### config.mk
export PLATFORM = ihp-sg13g2
export DESIGN_NAME = koggestone_adder4_tt
export DESIGN_NICKNAME = d
export VERILOG_FILES = /design/src/rtl/koggestone_adder4_tt.sv
export SDC_FILE = /design/constraint.sdc
export NUM_CORES = 1
export LEC_CHECK = 0
export ABC_CLOCK_PERIOD_IN_PS = 1200
export BUFFER_PORTS_ARGS = -buffer_cell sg13g2_buf_2
export CELL_PAD_IN_SITES_DETAIL_PLACEMENT = 0
export CELL_PAD_IN_SITES_GLOBAL_PLACEMENT = 2
export CORE_AREA = 18 18 81 84
export DETAILED_ROUTE_END_ITERATION = 10
export DIE_AREA = 0 0 99 102
export PLACE_DENSITY = 0.83
export SLEW_MARGIN = 20
export SYNTH_ARGS = -nofsm -noshare
export SYNTH_HDL_FRONTEND = slang
export SYNTH_SLANG_ARGS = --single-unit
### constraint.sdc
create_clock -name clk -period 1.2 [get_ports clk]
set_clock_uncertainty 0.15 [all_clocks]
set_input_delay 0.18 -clock clk [delete_from_list [all_inputs] [get_ports clk]]
set_output_delay 0.18 -clock clk [all_outputs]
set_load 0.01 [all_outputs]
### src/rtl/koggestone_adder4_tt.sv
// ============================================================================
// Module   : koggestone_adder4_tt
// Brief    : 4-bit Kogge-Stone prefix adder TinyTapeout tile with a
//            registered debug copy of the result on the bidir outputs.
// Revision : 1.0  initial release
// ============================================================================
`default_nettype none

module koggestone_adder4_tt #(
  parameter int WIDTH = 4
) (
  input  logic       clk,
  input  logic       rst,
  input  logic       ena,
  input  logic [7:0] ui_in,
  output logic [7:0] uo_out,
  input  logic [7:0] uio_in,
  output logic [7:0] uio_out,
  output logic [7:0] uio_oe
);

  logic [WIDTH-1:0] w_a;
  logic [WIDTH-1:0] w_b;
  logic [WIDTH-1:0] w_g0;
  logic [WIDTH-1:0] w_p0;
  logic [WIDTH-1:0] w_g1;
  logic [WIDTH-1:2] w_p1;
  logic [WIDTH-1:0] w_g2;
  logic [WIDTH:0]   w_carry;
  logic [WIDTH-1:0] w_sum;
  logic             w_unused;
  logic [WIDTH:0]   r_result;

  assign w_a      = ui_in[WIDTH-1:0];
  assign w_b      = ui_in[2*WIDTH-1:WIDTH];
  assign w_unused = ^uio_in;

  genvar i;

  generate
    for (i = 0; i < WIDTH; i++) begin : g_pre
      assign w_g0[i] = w_a[i] & w_b[i];
      assign w_p0[i] = w_a[i] ^ w_b[i];
    end

    // Distance-1 level; bit 1 already spans [1:0] so it only needs G.
    for (i = 0; i < WIDTH; i++) begin : g_stage1
      if (i == 0) begin : g_pass
        assign w_g1[i] = w_g0[i];
      end else if (i == 1) begin : g_gray
        assign w_g1[i] = w_g0[i] | (w_p0[i] & w_g0[i-1]);
      end else begin : g_black
        assign w_g1[i] = w_g0[i] | (w_p0[i] & w_g0[i-1]);
        assign w_p1[i] = w_p0[i] & w_p0[i-1];
      end
    end

    // Distance-2 level is the last one, so every cell is gray.
    for (i = 0; i < WIDTH; i++) begin : g_stage2
      if (i < 2) begin : g_pass
        assign w_g2[i] = w_g1[i];
      end else begin : g_gray
        assign w_g2[i] = w_g1[i] | (w_p1[i] & w_g1[i-2]);
      end
    end

    assign w_carry[0] = 1'b0;
    for (i = 0; i < WIDTH; i++) begin : g_sum
      assign w_carry[i+1] = w_g2[i];
      assign w_sum[i]     = w_p0[i] ^ w_carry[i];
    end
  endgenerate

  always_ff @(posedge clk) begin
    if (rst) begin
      r_result <= '0;
    end else if (ena) begin
      r_result <= {w_carry[WIDTH], w_sum};
    end
  end

  assign uo_out  = {3'b000, w_carry[WIDTH], w_sum};
  assign uio_out = {3'b000, r_result};
  assign uio_oe  = 8'h00;

endmodule

`default_nettype wire

### ihp-sg13g2_excerpts/config.mk
# Excerpt of ihp-sg13g2/config.mk
# The design's config.mk overrides what is set with ?=.
export DONT_USE_CELLS += \
sg13g2_lgcp_1 \
sg13g2_sighold \
sg13g2_slgcp_1 \
sg13g2_dfrbp_2
export MIN_ROUTING_LAYER    ?= Metal2
export MAX_ROUTING_LAYER    ?= Metal5
### ihp-sg13g2_excerpts/tech.lef
# Excerpt of ihp-sg13g2/lef/sg13g2_tech.lef
LAYER Metal1
  TYPE ROUTING ;
  DIRECTION HORIZONTAL ;
  PITCH 0.42 ;
  WIDTH 0.16 ;
END Metal1
LAYER Metal2
  TYPE ROUTING ;
  DIRECTION VERTICAL ;
  PITCH 0.48 ;
  WIDTH 0.20 ;
END Metal2
LAYER Metal3
  TYPE ROUTING ;
  DIRECTION HORIZONTAL ;
  PITCH 0.42 ;
  WIDTH 0.20 ;
END Metal3
LAYER Metal4
  TYPE ROUTING ;
  DIRECTION VERTICAL ;
  PITCH 0.48 ;
  WIDTH 0.20 ;
END Metal4
LAYER Metal5
  TYPE ROUTING ;
  DIRECTION HORIZONTAL ;
  PITCH 0.42 ;
  WIDTH 0.20 ;
END Metal5
# Excerpt of ihp-sg13g2/lef/sg13g2_stdcell.lef
SITE CoreSite
  CLASS CORE ;
  SIZE 0.48 BY 3.78 ;
END CoreSite
### ihp-sg13g2_excerpts/setRC.tcl
# Excerpt of ihp-sg13g2/setRC.tcl
# Resistance in kohm and capacitance in pF, per um of wire. Final timing uses extracted values instead.
set_layer_rc -layer Metal2 -resistance 2.53519E-03 -capacitance 1.69121E-04
set_layer_rc -layer Metal3 -resistance 1.54329E-03 -capacitance 1.82832E-04
set_layer_rc -layer Metal4 -resistance 6.31424E-04 -capacitance 1.66454E-04
set_layer_rc -layer Metal5 -resistance 6.84051E-04 -capacitance 8.57431E-05
set_wire_rc -signal -resistance 2.07259E-03 -capacitance 1.73072E-04
set_wire_rc -clock -resistance 2.48603E-03 -capacitance 1.44812E-04
### ihp-sg13g2_excerpts/cells.lib
/* Parts of the Liberty data used for synthesis and timing (excerpt, values as in the source).
   Cells: for some kinds of gate, the type with the most instances after synthesis of the first run.
   It also covers part of the worst setup path after layout of the first run. Some of that path's
   arcs have their delay table, in full. The other tables are samples, cut to their first index
   points. Everything else is left out. */
/* ihp-sg13g2/lib/sg13g2_stdcell_typ_1p20V_25C.lib */
library (sg13g2_stdcell_typ_1p20V_25C) {
  delay_model : table_lookup;
  capacitive_load_unit (1,pf);
  leakage_power_unit : "1pW";
  time_unit : "1ns";
  voltage_unit : "1V";
  nom_temperature : 25;
  nom_voltage : 1.2;
  operating_conditions (sg13g2_stdcell_typ_1p20V_25C) {
    process : 1;
    temperature : 25;
    voltage : 1.2;
  }
  power_lut_template (POWER_7x7ds1) {
    variable_1 : input_transition_time;
    variable_2 : total_output_net_capacitance;
  }
  lu_table_template (TIMING_DELAY_7x7ds1) {
    variable_1 : input_net_transition;
    variable_2 : total_output_net_capacitance;
  }
  power_lut_template (passive_POWER_7x1ds1) {
    variable_1 : input_transition_time;
  }
  cell (sg13g2_and3_1) {
    area : 12.7008;
    pin (X) {
      direction : "output";
      function : "(A*B*C)";
      max_capacitance : 0.3;
      timing () {
        related_pin : "C";
        timing_sense : positive_unate;
        timing_type : combinational;
        cell_fall (TIMING_DELAY_7x7ds1) {
          index_1 ("0.0186, 0.0966, 0.174, 0.3294, 0.6408, 1.263, 2.5074");
          index_2 ("0.001, 0.0234, 0.039, 0.0648, 0.108, 0.18, 0.3");
          values ( \
            "0.0691248, 0.127808, 0.163167, 0.220994, 0.317289, 0.477243, 0.743771", \
            "0.107598, 0.167, 0.202496, 0.260353, 0.356611, 0.516647, 0.782975", \
            "0.133672, 0.194448, 0.230026, 0.287952, 0.384342, 0.544417, 0.810937", \
            "0.171955, 0.236009, 0.271603, 0.329525, 0.425936, 0.586035, 0.852555", \
            "0.224921, 0.29634, 0.33174, 0.389874, 0.486123, 0.646142, 0.912649", \
            "0.289271, 0.372907, 0.411, 0.468294, 0.564599, 0.724253, 0.990121", \
            "0.369636, 0.471019, 0.512221, 0.572568, 0.667637, 0.828499, 1.09372" \
          );
        }
      }
    }
    pin (A) {
      direction : "input";
      capacitance : 0.00253572;
    }
    pin (B) {
      direction : "input";
      capacitance : 0.00251441;
    }
    pin (C) {
      direction : "input";
      capacitance : 0.00252248;
    }
  }
  cell (sg13g2_buf_1) {
    area : 7.2576;
    cell_leakage_power : 110.317;
    pin (X) {
      direction : "output";
      function : "A";
      max_capacitance : 0.3;
      internal_power () {
        related_pin : "A";
        rise_power (POWER_7x7ds1) {
          index_1 ("0.0186, 0.0966");
          index_2 ("0.001, 0.0234");
          values ( \
            "0.00571442, 0.00612442", \
            "0.00544305, 0.00577911" \
          );
        }
      }
    }
    pin (A) {
      direction : "input";
      capacitance : 0.00226339;
    }
  }
  cell (sg13g2_buf_16) {
    area : 45.36;
    pin (X) {
      direction : "output";
      function : "A";
      max_capacitance : 4.8;
      timing () {
        related_pin : "A";
        timing_sense : positive_unate;
        timing_type : combinational;
        cell_fall (TIMING_DELAY_7x7ds1) {
          index_1 ("0.0186, 0.0966, 0.174, 0.3294, 0.6408, 1.263, 2.5074");
          index_2 ("0.001, 0.3744, 0.624, 1.0368, 1.728, 2.88, 4.8");
          values ( \
            "0.0631229, 0.12956, 0.165312, 0.223308, 0.320019, 0.480939, 0.749005", \
            "0.100157, 0.167888, 0.203552, 0.261638, 0.358405, 0.519348, 0.78702", \
            "0.124746, 0.194519, 0.230303, 0.288416, 0.385101, 0.546034, 0.813954", \
            "0.160312, 0.234926, 0.270804, 0.328902, 0.425571, 0.586231, 0.854067", \
            "0.208986, 0.292811, 0.329244, 0.386726, 0.482565, 0.643289, 0.910704", \
            "0.26891, 0.367907, 0.406347, 0.464199, 0.560185, 0.719694, 0.985989", \
            "0.346639, 0.465055, 0.50836, 0.569306, 0.66554, 0.826143, 1.0922" \
          );
        }
      }
    }
    pin (A) {
      direction : "input";
      capacitance : 0.0170499;
    }
  }
  cell (sg13g2_dfrbpq_1) {
    area : 48.9888;
    cell_leakage_power : 510.516;
    pin (Q) {
      direction : "output";
      function : "IQ";
      max_capacitance : 0.3;
    }
    pin (CLK) {
      direction : "input";
      capacitance : 0.00276968;
      internal_power () {
        rise_power (passive_POWER_7x1ds1) {
          index_1 ("0.0186, 0.0966, 0.174");
          values ( \
            "0.0110468, 0.0106605, 0.0106869" \
          );
        }
      }
    }
    pin (D) {
      direction : "input";
      capacitance : 0.00141962;
    }
    pin (RESET_B) {
      direction : "input";
      capacitance : 0.00508666;
    }
    ff (IQ,IQN) {
      clear : "RESET_B'";
      clocked_on : "CLK";
      next_state : "D";
    }
  }
  cell (sg13g2_nand2_1) {
    area : 7.2576;
    cell_leakage_power : 81.2456;
    pin (Y) {
      direction : "output";
      function : "!(A*B)";
      max_capacitance : 0.3;
    }
    pin (A) {
      direction : "input";
      capacitance : 0.00288593;
    }
    pin (B) {
      direction : "input";
      capacitance : 0.00297812;
    }
  }
  cell (sg13g2_nor2_1) {
    area : 7.2576;
    cell_leakage_power : 82.9235;
    pin (Y) {
      direction : "output";
      function : "!(A+B)";
      max_capacitance : 0.3;
    }
    pin (A) {
      direction : "input";
      capacitance : 0.00304068;
    }
    pin (B) {
      direction : "input";
      capacitance : 0.00291906;
    }
  }
  cell (sg13g2_o21ai_1) {
    area : 9.072;
    pin (Y) {
      direction : "output";
      function : "!((A1+A2)*B1)";
      max_capacitance : 0.3;
      timing () {
        related_pin : "A2";
        timing_sense : negative_unate;
        timing_type : combinational;
        cell_rise (TIMING_DELAY_7x7ds1) {
          index_1 ("0.0186, 0.0966, 0.174, 0.3294, 0.6408, 1.263, 2.5074");
          index_2 ("0.001, 0.0234, 0.039, 0.0648, 0.108, 0.18, 0.3");
          values ( \
            "0.0584838, 0.216364, 0.323736, 0.501108, 0.797254, 1.29094, 2.11355", \
            "0.0878974, 0.251992, 0.359716, 0.537206, 0.834034, 1.32767, 2.1505", \
            "0.108542, 0.286795, 0.394957, 0.572486, 0.869307, 1.3633, 2.186", \
            "0.138326, 0.351492, 0.466028, 0.646014, 0.942668, 1.43697, 2.25916", \
            "0.182284, 0.454787, 0.590403, 0.787454, 1.09313, 1.58775, 2.4096", \
            "0.246029, 0.602823, 0.773941, 1.01491, 1.36082, 1.8818, 2.7062", \
            "0.341258, 0.812032, 1.03885, 1.34698, 1.78162, 2.39048, 3.28783" \
          );
        }
      }
    }
    pin (A1) {
      direction : "input";
      capacitance : 0.00337155;
    }
    pin (A2) {
      direction : "input";
      capacitance : 0.0033406;
    }
    pin (B1) {
      direction : "input";
      capacitance : 0.00320963;
    }
  }
  cell (sg13g2_xnor2_1) {
    area : 14.5152;
    cell_leakage_power : 194.767;
    pin (Y) {
      direction : "output";
      function : "!(A^B)";
      max_capacitance : 0.3;
    }
    pin (A) {
      direction : "input";
      capacitance : 0.00562179;
    }
    pin (B) {
      direction : "input";
      capacitance : 0.00508831;
    }
  }
}
# Word level (Yosys, flattened, before mapping)
# Index checks and enable logic that the tools add are counted.
# totals
regBits	5
latch_bits	0
ram_bits	0
rom_bits	0
in_bits	19
out_inout_bits	24
word_cells	24
memories	0
# op_classes
addsub	0
n_mul	0
div_mod_pow	0
magnitude_cmp	0
eq_ne	0
n_shift	0
n_mux	0
n_bitwise	23
n_reduce_logical	0
# ops
op	count
1-bit bitwise AND	11
1-bit XOR	7
1-bit bitwise OR	5

# Longest topological paths before layout
# Gate-level depths: netlist of the first run.
# depth
ltp_word	5
ltp_mapped	5
depth_no_buf	5

# Least setup slack after synthesis of the first run
# OpenSTA, ideal clock, no wires.
# synth_path
path_kind	input port to output port
startpoint	in ui_in[4]
endpoint	out uo_out[4]
t_arrival_ns	0.731
t_required_ns	0.870
setup_slack_ns	0.139
path_stages	5
n_path_buf	0
path_cell_list	and3_1 -> o21ai_1 -> a21oi_2 -> o21ai_1 -> nand2_1
# synth_via
elab_chain_cells	5
# synth_rtl
item	line	text
start: declaration	15	input logic [7:0] ui_in,
1-bit bitwise AND	42	assign w_g0[i] = w_a[i] & w_b[i];
1-bit bitwise AND	51	assign w_g1[i] = w_g0[i] | (w_p0[i] & w_g0[i-1]);
1-bit bitwise OR	51	
1-bit bitwise AND	63	assign w_g2[i] = w_g1[i] | (w_p1[i] & w_g1[i-2]);
1-bit bitwise OR	63	
end: declaration	16	output logic [7:0] uo_out,
# No other way between the ends.

# Worst setup path in the final report of the first run
# Same ends and word-level chain as after synthesis.

# The excerpt's cells in the synthesized netlist of the first run
# synth_cell_usage
cell_type	count	total_area_um2
buf_1	14	101.6
nand2_1	6	43.5
nor2_1	6	43.5
dfrbpq_1	5	244.9
xnor2_1	4	58.1
o21ai_1	3	27.2
and3_1	1	12.7
other types (12)	18	194.1
total	57	725.8

# Cell delays on the worst setup path of the routed design of the first run
# With extracted wires. A load is pins plus wire; the timer also models wire resistance, so a delay can differ from the table's value at that load.
# layout_launch
path_kind	input port to output port
input_arrival_ns	0.1800
# layout_path_arcs
cell_type	arc	edges	wire_delay_in_ns	input_transition_ns	load_cap_pF	arc_delay_ns
buf_16	A -> X	fall -> fall	0.0004	0.0007	0.0112	0.0564
and3_1	C -> X	fall -> fall	0.0001	0.0175	0.0036	0.0755
o21ai_1	A2 -> Y	fall -> rise	0.0000	0.0237	0.0099	0.1235
a21oi_2	A1 -> Y	rise -> fall	0.0001	0.1288	0.0142	0.1053
o21ai_1	A2 -> Y	fall -> rise	0.0002	0.0743	0.0062	0.1169
nand2_1	A -> Y	rise -> fall	0.0000	0.1034	0.0049	0.0738
buf_2	A -> X	fall -> fall	0.0001	0.0531	0.0137	0.0942
# layout_capture
t_arrival_ns	0.8267
t_required_ns	0.8700
setup_slack_ns	0.0433

==> reports/metrics.cfg, run 1 <==
[setup_path]
critPathBufInv = 2
cp-end-kind = output port
critical_path.max_stage_delay_ns = 0.12
startpoint_type = primary input
path_delay_family = compound AO/OA/AOI/OAI gates
cp.arrival_ns = 0.83
cpMostUsedCell = o21ai_1
cp_cell_sequence = buf_16 > and3_1 > o21ai_1 > a21oi_2 > o21ai_1 > nand2_1 > buf_2
cp.required_ns = 0.87
worstSetupPathType = in -> out
cp_max_fo = 4
cp_slowest_cell = o21ai_1

[timing]
min_period_over_period_pct = 96.39
period_minus_slack_ns = 1.157
timing.final.hold_violations = 0
setup_viol = 0
finalWorstSetupSlack_ns = 0.04331
slew_viol_final = 0
rsz0062_at_grt = true
worst_pin_slew_ns = 0.1491
drv_fanout = 0
maxSlewHeadroom_pct = 94.05
fmax_mhz = 864.5

[placement]
gp_congestion = 0.4885
portBuffers = 20
placed_cell_area_sq_um = 972.5
pre_cts_slack_ns = 0.001867

[drt]
drtAntennaViolNets = 0
first_pass_iters = 3
drt-initial-drc-count = 10
via_per_inst = 4.076
drc = 0
post_drt_wl_per_cell_um = 18.99
via_count = 375
finalWirelength_um = 1747

[synthesis]
yosysSeqAreaShare_pct = 33.75
synthesis.area_sq_um = 725.8
synth_area_per_cell_sq_um = 12.73
yosysWarnings = 1
syn_inst = 57
ys_types = 19
yosys_register_bits = 5

[clock_network]
cts_max_level = 1
root_buffer = buf_2
cts_hold_buf = 0
cts_tree = built
cts_buffer_depth = 2
cts.sinks = 5
cts_buffers = 3
clk_pin_slew_ns = 0.04
clock_latency_ns = 0.14

[layout]
diodes = 0
drive_above_1_share_pct = 27.17
area_delta_synth_final_pct = 49.50
fin_nets = 112
largest_reg_flops = 5
fillers = 288
reg.largest.list = r_result (5)
regMostFlops = r_result
final_cell_mix = 20 x buf_2, 14 x tielo, 8 x buf_1
layout_commonest_cell = buf_2
stdcell_area_sq_um = 1085

[global_route]
grt_pass1_vias = 403
grt-ovfl-total = 0
track_usage_pct = 2.388
grt_pass1_wl_um = 2505
grt_max_degree = 7
antenna_found_initial = 0

[power]
pwr_density_cell_nw_per_um2 = 434.8
p_leak_nw = 186.0
ir_drop_mv = 1.634

[die]
tapCellCount = 0
rows = 17
die_h_um = 102
start_util_pct = 18.10
io_pins = 43
floorplan.core_area_sq_um = 4010
die_area_sq_um = 10100
die_x_um = 99

[status]
status = finished clean

[flow_run]
max_cap_viol_count = 0

[min_path]
hold_path_class = in -> reg

[report_power, final]
part / internal (W) / switching [W]
clock: 0.0000515 / 0.0000422
sequential: 0.000242 / 0.00000355
combinational: 0.0000669 / 0.0000654
[per-stage QoR]
| step | total power (W) | hold WS [ns] | utilization, % | setup TNS, ns | cells |
|---|---|---|---|---|---|
| final | 0.0004718 | 0.04934 | 27.06 | 0 | 92 |
| after global routing | 0.0004988 | 0.05656 | 27.06 | -0.04267 | 92 |
| after CTS | 0.0004624 | 0.05068 | 25.07 | 0 | 90 |
| after global placement | 0.0003670 | 0.1416 | 24.25 | 0 | 86 |
| after detailed placement | 0.0003691 | 0.1502 | 24.25 | 0 | 86 |
| after floorplan | 0.0003180 | 0.08575 | - | 0 | 74 |
[routing by layer]
layer / global-route usage [%] / wire (um) / up-vias
Metal5: 0 / 0 / -
Metal4: 0 / 0 / 0
Metal3: 3.605 / 723 / 0
Metal2: 6.206 / 1024 / 150
Metal1: - / - / 225
[worst register-to-register path: cells and delay by family, from the launching register on]
family / cells / stage delay, ns
flops: 1 / 0.18
simple gates: 2 / 0.16
compound gates: 1 / 0.04
[synth_stat cells]
| cell type | number | share of area [%] |
|---|---|---|
| nand2_1 | 6 | 6.0 |
| a21o_1 | 1 | 1.7 |
| tielo | 1 | 1.0 |
| buf_1 | 14 | 14 |
| o21ai_1 | 3 | 3.8 |
| mux2_2 | 1 | 2.8 |
| nor2_1 | 6 | 6.0 |
| tiehi | 1 | 1.0 |
| xor2_1 | 3 | 6.0 |
| dfrbpq_1 | 5 | 34 |
| a221oi_1 | 1 | 2.0 |
| nor3_1 | 1 | 1.3 |
| a21oi_2 | 1 | 2.0 |
| and3_1 | 1 | 1.7 |
| inv_1 | 2 | 1.5 |
| xnor2_1 | 4 | 8.0 |
| nand2b_1 | 1 | 1.3 |
| nor2b_1 | 2 | 2.5 |
| a21oi_1 | 3 | 3.8 |
[cell families after synthesis]
| kind of cell | after synthesis | synth area share [%] |
|---|---|---|
| XOR/XNOR | 7 | 14.00 |
| AND/OR/NAND/NOR | 17 | 18.75 |
| other | 2 | 2.000 |
| buffers and inverters | 16 | 15.50 |
| flip-flops | 5 | 33.75 |
| multiplexers | 1 | 2.750 |
| AO/OA/AOI/OAI | 9 | 13.25 |
[timing repair]
| action | 4_1_cts | 5_1_grt |
|---|---|---|
| gates resized for setup | 0 | 4 |
| endpoints found under the setup margin | 0 | 3 |
| setup buffers | 0 | 2 |
[worst paths after layout]
| path | start | to | slack [ns] | cells after the start |
|---|---|---|---|---|
| max | ui_in[4] | uo_out[4] | 0.04 | 7 |
| min | rst | r_result[2] | 0.05 | 2 |
| max reg2reg | r_result[1] | r_result[1] | 0.55 | 3 |
| min reg2reg | r_result[3] | r_result[3] | 0.15 | 2 |
[layout make-up]
class | count | area [sq um] | area share (%)
multi-input combinational | 34 | 353.8 | 32.61
tie | 19 | 137.9 | 12.71
clock buffer | 3 | 27.22 | 2.508
sequential | 5 | 244.9 | 22.58
clock inverter | 1 | 5.443 | 0.5017
inverter | 2 | 10.89 | 1.003
timing repair buffer | 28 | 304.8 | 28.09
No activity file was read; power rests on OpenSTA's default activity.
==> inputs of run 2 (changes only) <==
--- a/config.mk
+++ b/config.mk
@@ -12,7 +12,7 @@
 export CORE_AREA = 18 18 81 84
 export DETAILED_ROUTE_END_ITERATION = 10
 export DIE_AREA = 0 0 99 102
-export PLACE_DENSITY = 0.83
+export PLACE_DENSITY_LB_ADDON = 0.1
 export SLEW_MARGIN = 20
 export SYNTH_ARGS = -nofsm -noshare
 export SYNTH_HDL_FRONTEND = slang
==> reports/metrics.cfg, run 2 (synthesis results as in run 1) <==
[layout]
drive_above_1_share_pct = 27.37
reg.largest.list = r_result (5)
layout_commonest_cell = buf_2
regMostFlops = r_result
fin_nets = 115
final_cell_mix = 21 x buf_2, 14 x tielo, 10 x buf_1
final_util_pct = 27.65
diodes = 0
largest_reg_flops = 5
area_delta_synth_final_pct = 52.75

[global_route]
grt_max_degree = 7
grt-ovfl-total = 0
grt_pass1_vias = 418
track_usage_pct = 2.649
antenna_found_initial = 0
grt_pass1_wl_um = 2736

[setup_path]
rrSetupSlack_ns = 0.56
cp_cell_sequence = buf_16 > and3_1 > o21ai_1 > a21oi_2 > o21ai_1 > nand2_1 > buf_2
r2r-end = r_result[1]
cpMostUsedCell = o21ai_1
startpoint_type = primary input
cp_max_fo = 3
reg2reg_depth = 3
worstSetupPathType = in -> out
cp.arrival_ns = 0.84
r2r_start = r_result[1]
cp.required_ns = 0.87
cp_slowest_cell = o21ai_1
critical_path.max_stage_delay_ns = 0.14
cp-end-kind = output port

[min_path]
worstHoldEndpoint = r_result[2]
min_delay_path_depth = 2
hold_path_class = in -> reg
hold_start = rst

[drt]
via_count = 363
finalWirelength_um = 1815
post_drt_wl_per_cell_um = 19.11
drt-initial-drc-count = 7
via_per_inst = 3.821
drtAntennaViolNets = 0
first_pass_iters = 3
drc = 0

[placement]
dp_hpwl_um = 1546
gp_congestion = 0.4977
portBuffers = 20
pre_cts_slack_ns = -0.04360

[power]
pwr_density_cell_nw_per_um2 = 430.9
p_leak_nw = 182.8
ir_drop_mv = 3.647

[die]
start_util_pct = 18.10
die_x_um = 99
die_h_um = 102
rows = 17
floorplan.core_area_sq_um = 4010
io_pins = 43
die_area_sq_um = 10100
tapCellCount = 0

[timing]
timing.final.hold_violations = 0
finalWorstSetupSlack_ns = 0.03262
drv_fanout = 0
rsz0062_at_grt = true
maxSlewHeadroom_pct = 94.09
slew_viol_final = 0
min_period_over_period_pct = 97.28
tns_ns = 0
whs_ns = 0.05584
period_minus_slack_ns = 1.167
worst_pin_slew_ns = 0.1482
fmax_mhz = 856.6
setup_viol = 0

[flow_run]
max_cap_viol_count = 0

[clock_network]
clk_pin_slew_ns = 0.04
cts_tree = built
cts_buffers = 3
cts.sinks = 5
root_buffer = buf_2
clock_latency_ns = 0.14
cts_hold_buf = 0
cts_buffer_depth = 2
cts_max_level = 1

[status]
status = finished clean

[run 2: cell types whose count changed in the layout (fill, tap and decap cells not counted)]
cell   before  now
buf_1       8   10
buf_2      20   21
[run 2: worst max-delay path: cells and delay by family]
family / cells / cell delay (ns)
buf+inv: 2 / 0.15
simple gates: 2 / 0.15
compound gates: 3 / 0.36
[run 2: worst max path at each step]
stage / startpoint / endpoint / slack [ns] / cells after the start
floorplan: ui_in[4] / uo_out[4] / 0.14 / 5
global placement: ui_in[4] / uo_out[4] / -0.05 / 8
detailed placement: ui_in[4] / uo_out[4] / -0.04 / 8
CTS: ui_in[5] / uo_out[4] / -0.02 / 7
global route: ui_in[5] / uo_out[4] / -0.08 / 7
finish: ui_in[5] / uo_out[4] / 0.03 / 7
[run 2: stage by stage]
stage               total power (W)  instance area, sq um  instances
detailed placement        0.0003681                 967.1         85
global route              0.0005134                  1109         95
floorplan                 0.0003180                 849.1         74
global placement          0.0003686                 967.1         85
finish                    0.0004777                  1109         95
CTS                       0.0004856                  1109         95
[run 2: report_power, final]
part           total [W]  internal, W  switching, W
Combinational   0.000136    0.0000702     0.0000655
Sequential      0.000245     0.000242    0.00000330
Clock          0.0000969    0.0000516     0.0000452
[run 2: repair_timing]
item,CTS,global route
setup buffers,6,3
gates resized for setup,4,0
endpoints found under the setup margin,1,4
pin swaps,5,5
cloned,0,0
endpoints found under the hold margin,0,0
[run 2: routing by layer]
layer   vias to the layer above  global-route usage [%]  wire length (um)
Metal4                        0                       0                 0
Metal1                      229                       -                 -
Metal2                      134                   7.287              1082
Metal5                        -                       0                 0
Metal3                        0                   3.679               732
[run 2: area by class of cell]
class / instances / area (sq um)
Sequential cell: 5 / 244.9
Clock inverter: 1 / 5.443
Inverter: 2 / 10.89
Timing Repair Buffer: 31 / 328.4
Clock buffer: 3 / 27.22
Multi-Input combinational cell: 34 / 353.8
Tie cell: 19 / 137.9
Fill cell: 298 / 2901
==> inputs of run 3 (changes only) <==
--- a/config.mk
+++ b/config.mk
@@ -13,6 +13,7 @@
 export DETAILED_ROUTE_END_ITERATION = 10
 export DIE_AREA = 0 0 99 102
 export PLACE_DENSITY_LB_ADDON = 0.1
+export REMOVE_ABC_BUFFERS = 1
 export SLEW_MARGIN = 20
 export SYNTH_ARGS = -nofsm -noshare
 export SYNTH_HDL_FRONTEND = slang
==> reports/metrics.cfg, run 3 (synthesis results as in run 1) <==
[global_route]
grt_max_degree = 7
grt_pass1_vias = 436
grt_pass1_wl_um = 2721
grt-ovfl-total = 0
track_usage_pct = 2.618
antenna_found_initial = 0

[power]
ir_drop_mv = 1.459
p_leak_nw = 182.2
pwr_density_cell_nw_per_um2 = 434.8

[placement]
dp_cells = 86
placed_cell_area_sq_um = 974.3
gp_congestion = 0.4719
portBuffers = 20
dp_hpwl_um = 1573

[drt]
drc = 0
drtAntennaViolNets = 0
drt-initial-drc-count = 10
wl_metal2_um = 1042
route.metal3.wl_um = 798
via_per_inst = 4.118
first_pass_iters = 2
via_count = 383
post_drt_wl_per_cell_um = 19.78
metal4_length_um = 0
finalWirelength_um = 1840

[die]
start_util_pct = 18.10
die_h_um = 102
floorplan.core_area_sq_um = 4010
die_x_um = 99
io_pins = 43
die_area_sq_um = 10100
rows = 17
tapCellCount = 0

[clock_network]
cts.sinks = 5
root_buffer = buf_2
clk_pin_slew_ns = 0.04
clock_latency_ns = 0.14
cts_buffers = 3
cts_tree = built
cts_buffer_depth = 2
cts_max_level = 1

[layout]
layout_commonest_cell = buf_2
area_delta_synth_final_pct = 50.75
multi_input_area_sq_um = 353.8
regArea_sq_um = 244.9
diodes = 0
final_cell_mix = 21 x buf_2, 14 x tielo, 8 x buf_1
fin_nets = 113
regMostFlops = r_result
drive_above_1_share_pct = 27.96
instances_no_fill = 93
reg.largest.list = r_result (5)
stdcell_area_sq_um = 1094
fillers = 301
largest_reg_flops = 5

[min_path]
worstHoldEndpoint = r_result[2]
hold_start = rst
hold_path_class = in -> reg
min_delay_path_depth = 2

[setup_path]
critical_path.max_stage_delay_ns = 0.13
startpoint_type = primary input
crit_start = ui_in[4]
reg2reg_depth = 3
critPathBufInv = 3
r2r_start = r_result[1]
cp.required_ns = 0.87
rrSetupSlack_ns = 0.56
worstSetupPathType = in -> out
cp.arrival_ns = 0.83
r2r-end = r_result[1]
cp_slowest_cell = o21ai_1
cp-end-kind = output port
path_delay_family = buffers and inverters
cp_max_fo = 3
cp_cell_sequence = buf_16 > and3_1 > o21ai_1 > a21oi_2 > buf_2 > nand2_1 > nand2_1 > buf_2

[timing]
rsz0062_at_grt = true
maxSlewHeadroom_pct = 94.50
timing.final.hold_violations = 0
fmax_mhz = 860.7
slew_viol_final = 0
drv_fanout = 0
period_minus_slack_ns = 1.162
worst_pin_slew_ns = 0.1380
min_period_over_period_pct = 96.82
setup_viol = 0

[flow_run]
max_cap_viol_count = 0

[status]
status = finished clean

-- run 3: changes by cell type in the layout (fill, tap and decap cells not counted) --
cell	previous run	this run
buf_1	10	8
-- run 3: report_power, final --
part | switching (W) | internal (W)
sequential | 0.00000363 | 0.000242
combinational | 0.0000655 | 0.0000687
clock | 0.0000444 | 0.0000515
total | 0.000113 | 0.000362
-- run 3: worst max-delay path by stage --
stage,to,cells after the start,slack (ns)
finish,uo_out[4],8,0.04
global route,uo_out[4],7,-0.1
CTS,uo_out[4],7,0.0007
detailed placement,uo_out[4],7,-0.03
global placement,uo_out[4],7,-0.03
floorplan,uo_out[4],5,0.14
-- run 3: per-layer routing --
| metal | up-vias | share of wire [%] | GRT usage, % |
|---|---|---|---|
| Metal4 | 0 | 0 | 0 |
| Metal3 | 0 | 43 | 4.088 |
| Metal5 | - | 0 | 0 |
| Metal2 | 158 | 57 | 6.629 |
| Metal1 | 225 | - | - |
-- run 3: metrics by stage --
stage	setup WS [ns]	utilization [%]	setup TNS (ns)	total power, W	hold WS (ns)
after floorplan	0.1394	-	0	0.0003091	0.08575
after global placement	-0.03328	24.30	-0.04075	0.0003698	0.1471
after detailed placement	-0.02985	24.30	-0.03366	0.0003695	0.1473
after CTS	0.0006629	26.92	0	0.0004787	0.05070
after global routing	-0.09547	27.29	-0.1546	0.0005100	0.05375
final	0.03813	27.29	0	0.0004757	0.05413
-- run 3: what timing repair did --
item / in CTS / in global routing
pin swaps: 5 / 7
gates resized for setup: 3 / 1
setup endpoints to repair: 2 / 4
hold buffers: 0 / 0
setup buffers: 4 / 1
cloned: 0 / 0
-- run 3: layout make-up --
| type | instances | share of cell area (%) |
|---|---|---|
| multi-input combinational | 34 | 32.34 |
| timing repair buffer | 29 | 28.69 |
| sequential | 5 | 22.39 |
| tie | 19 | 12.60 |
| clock buffer | 3 | 2.488 |
| inverter | 2 | 0.9950 |
| clock inverter | 1 | 0.4975 |
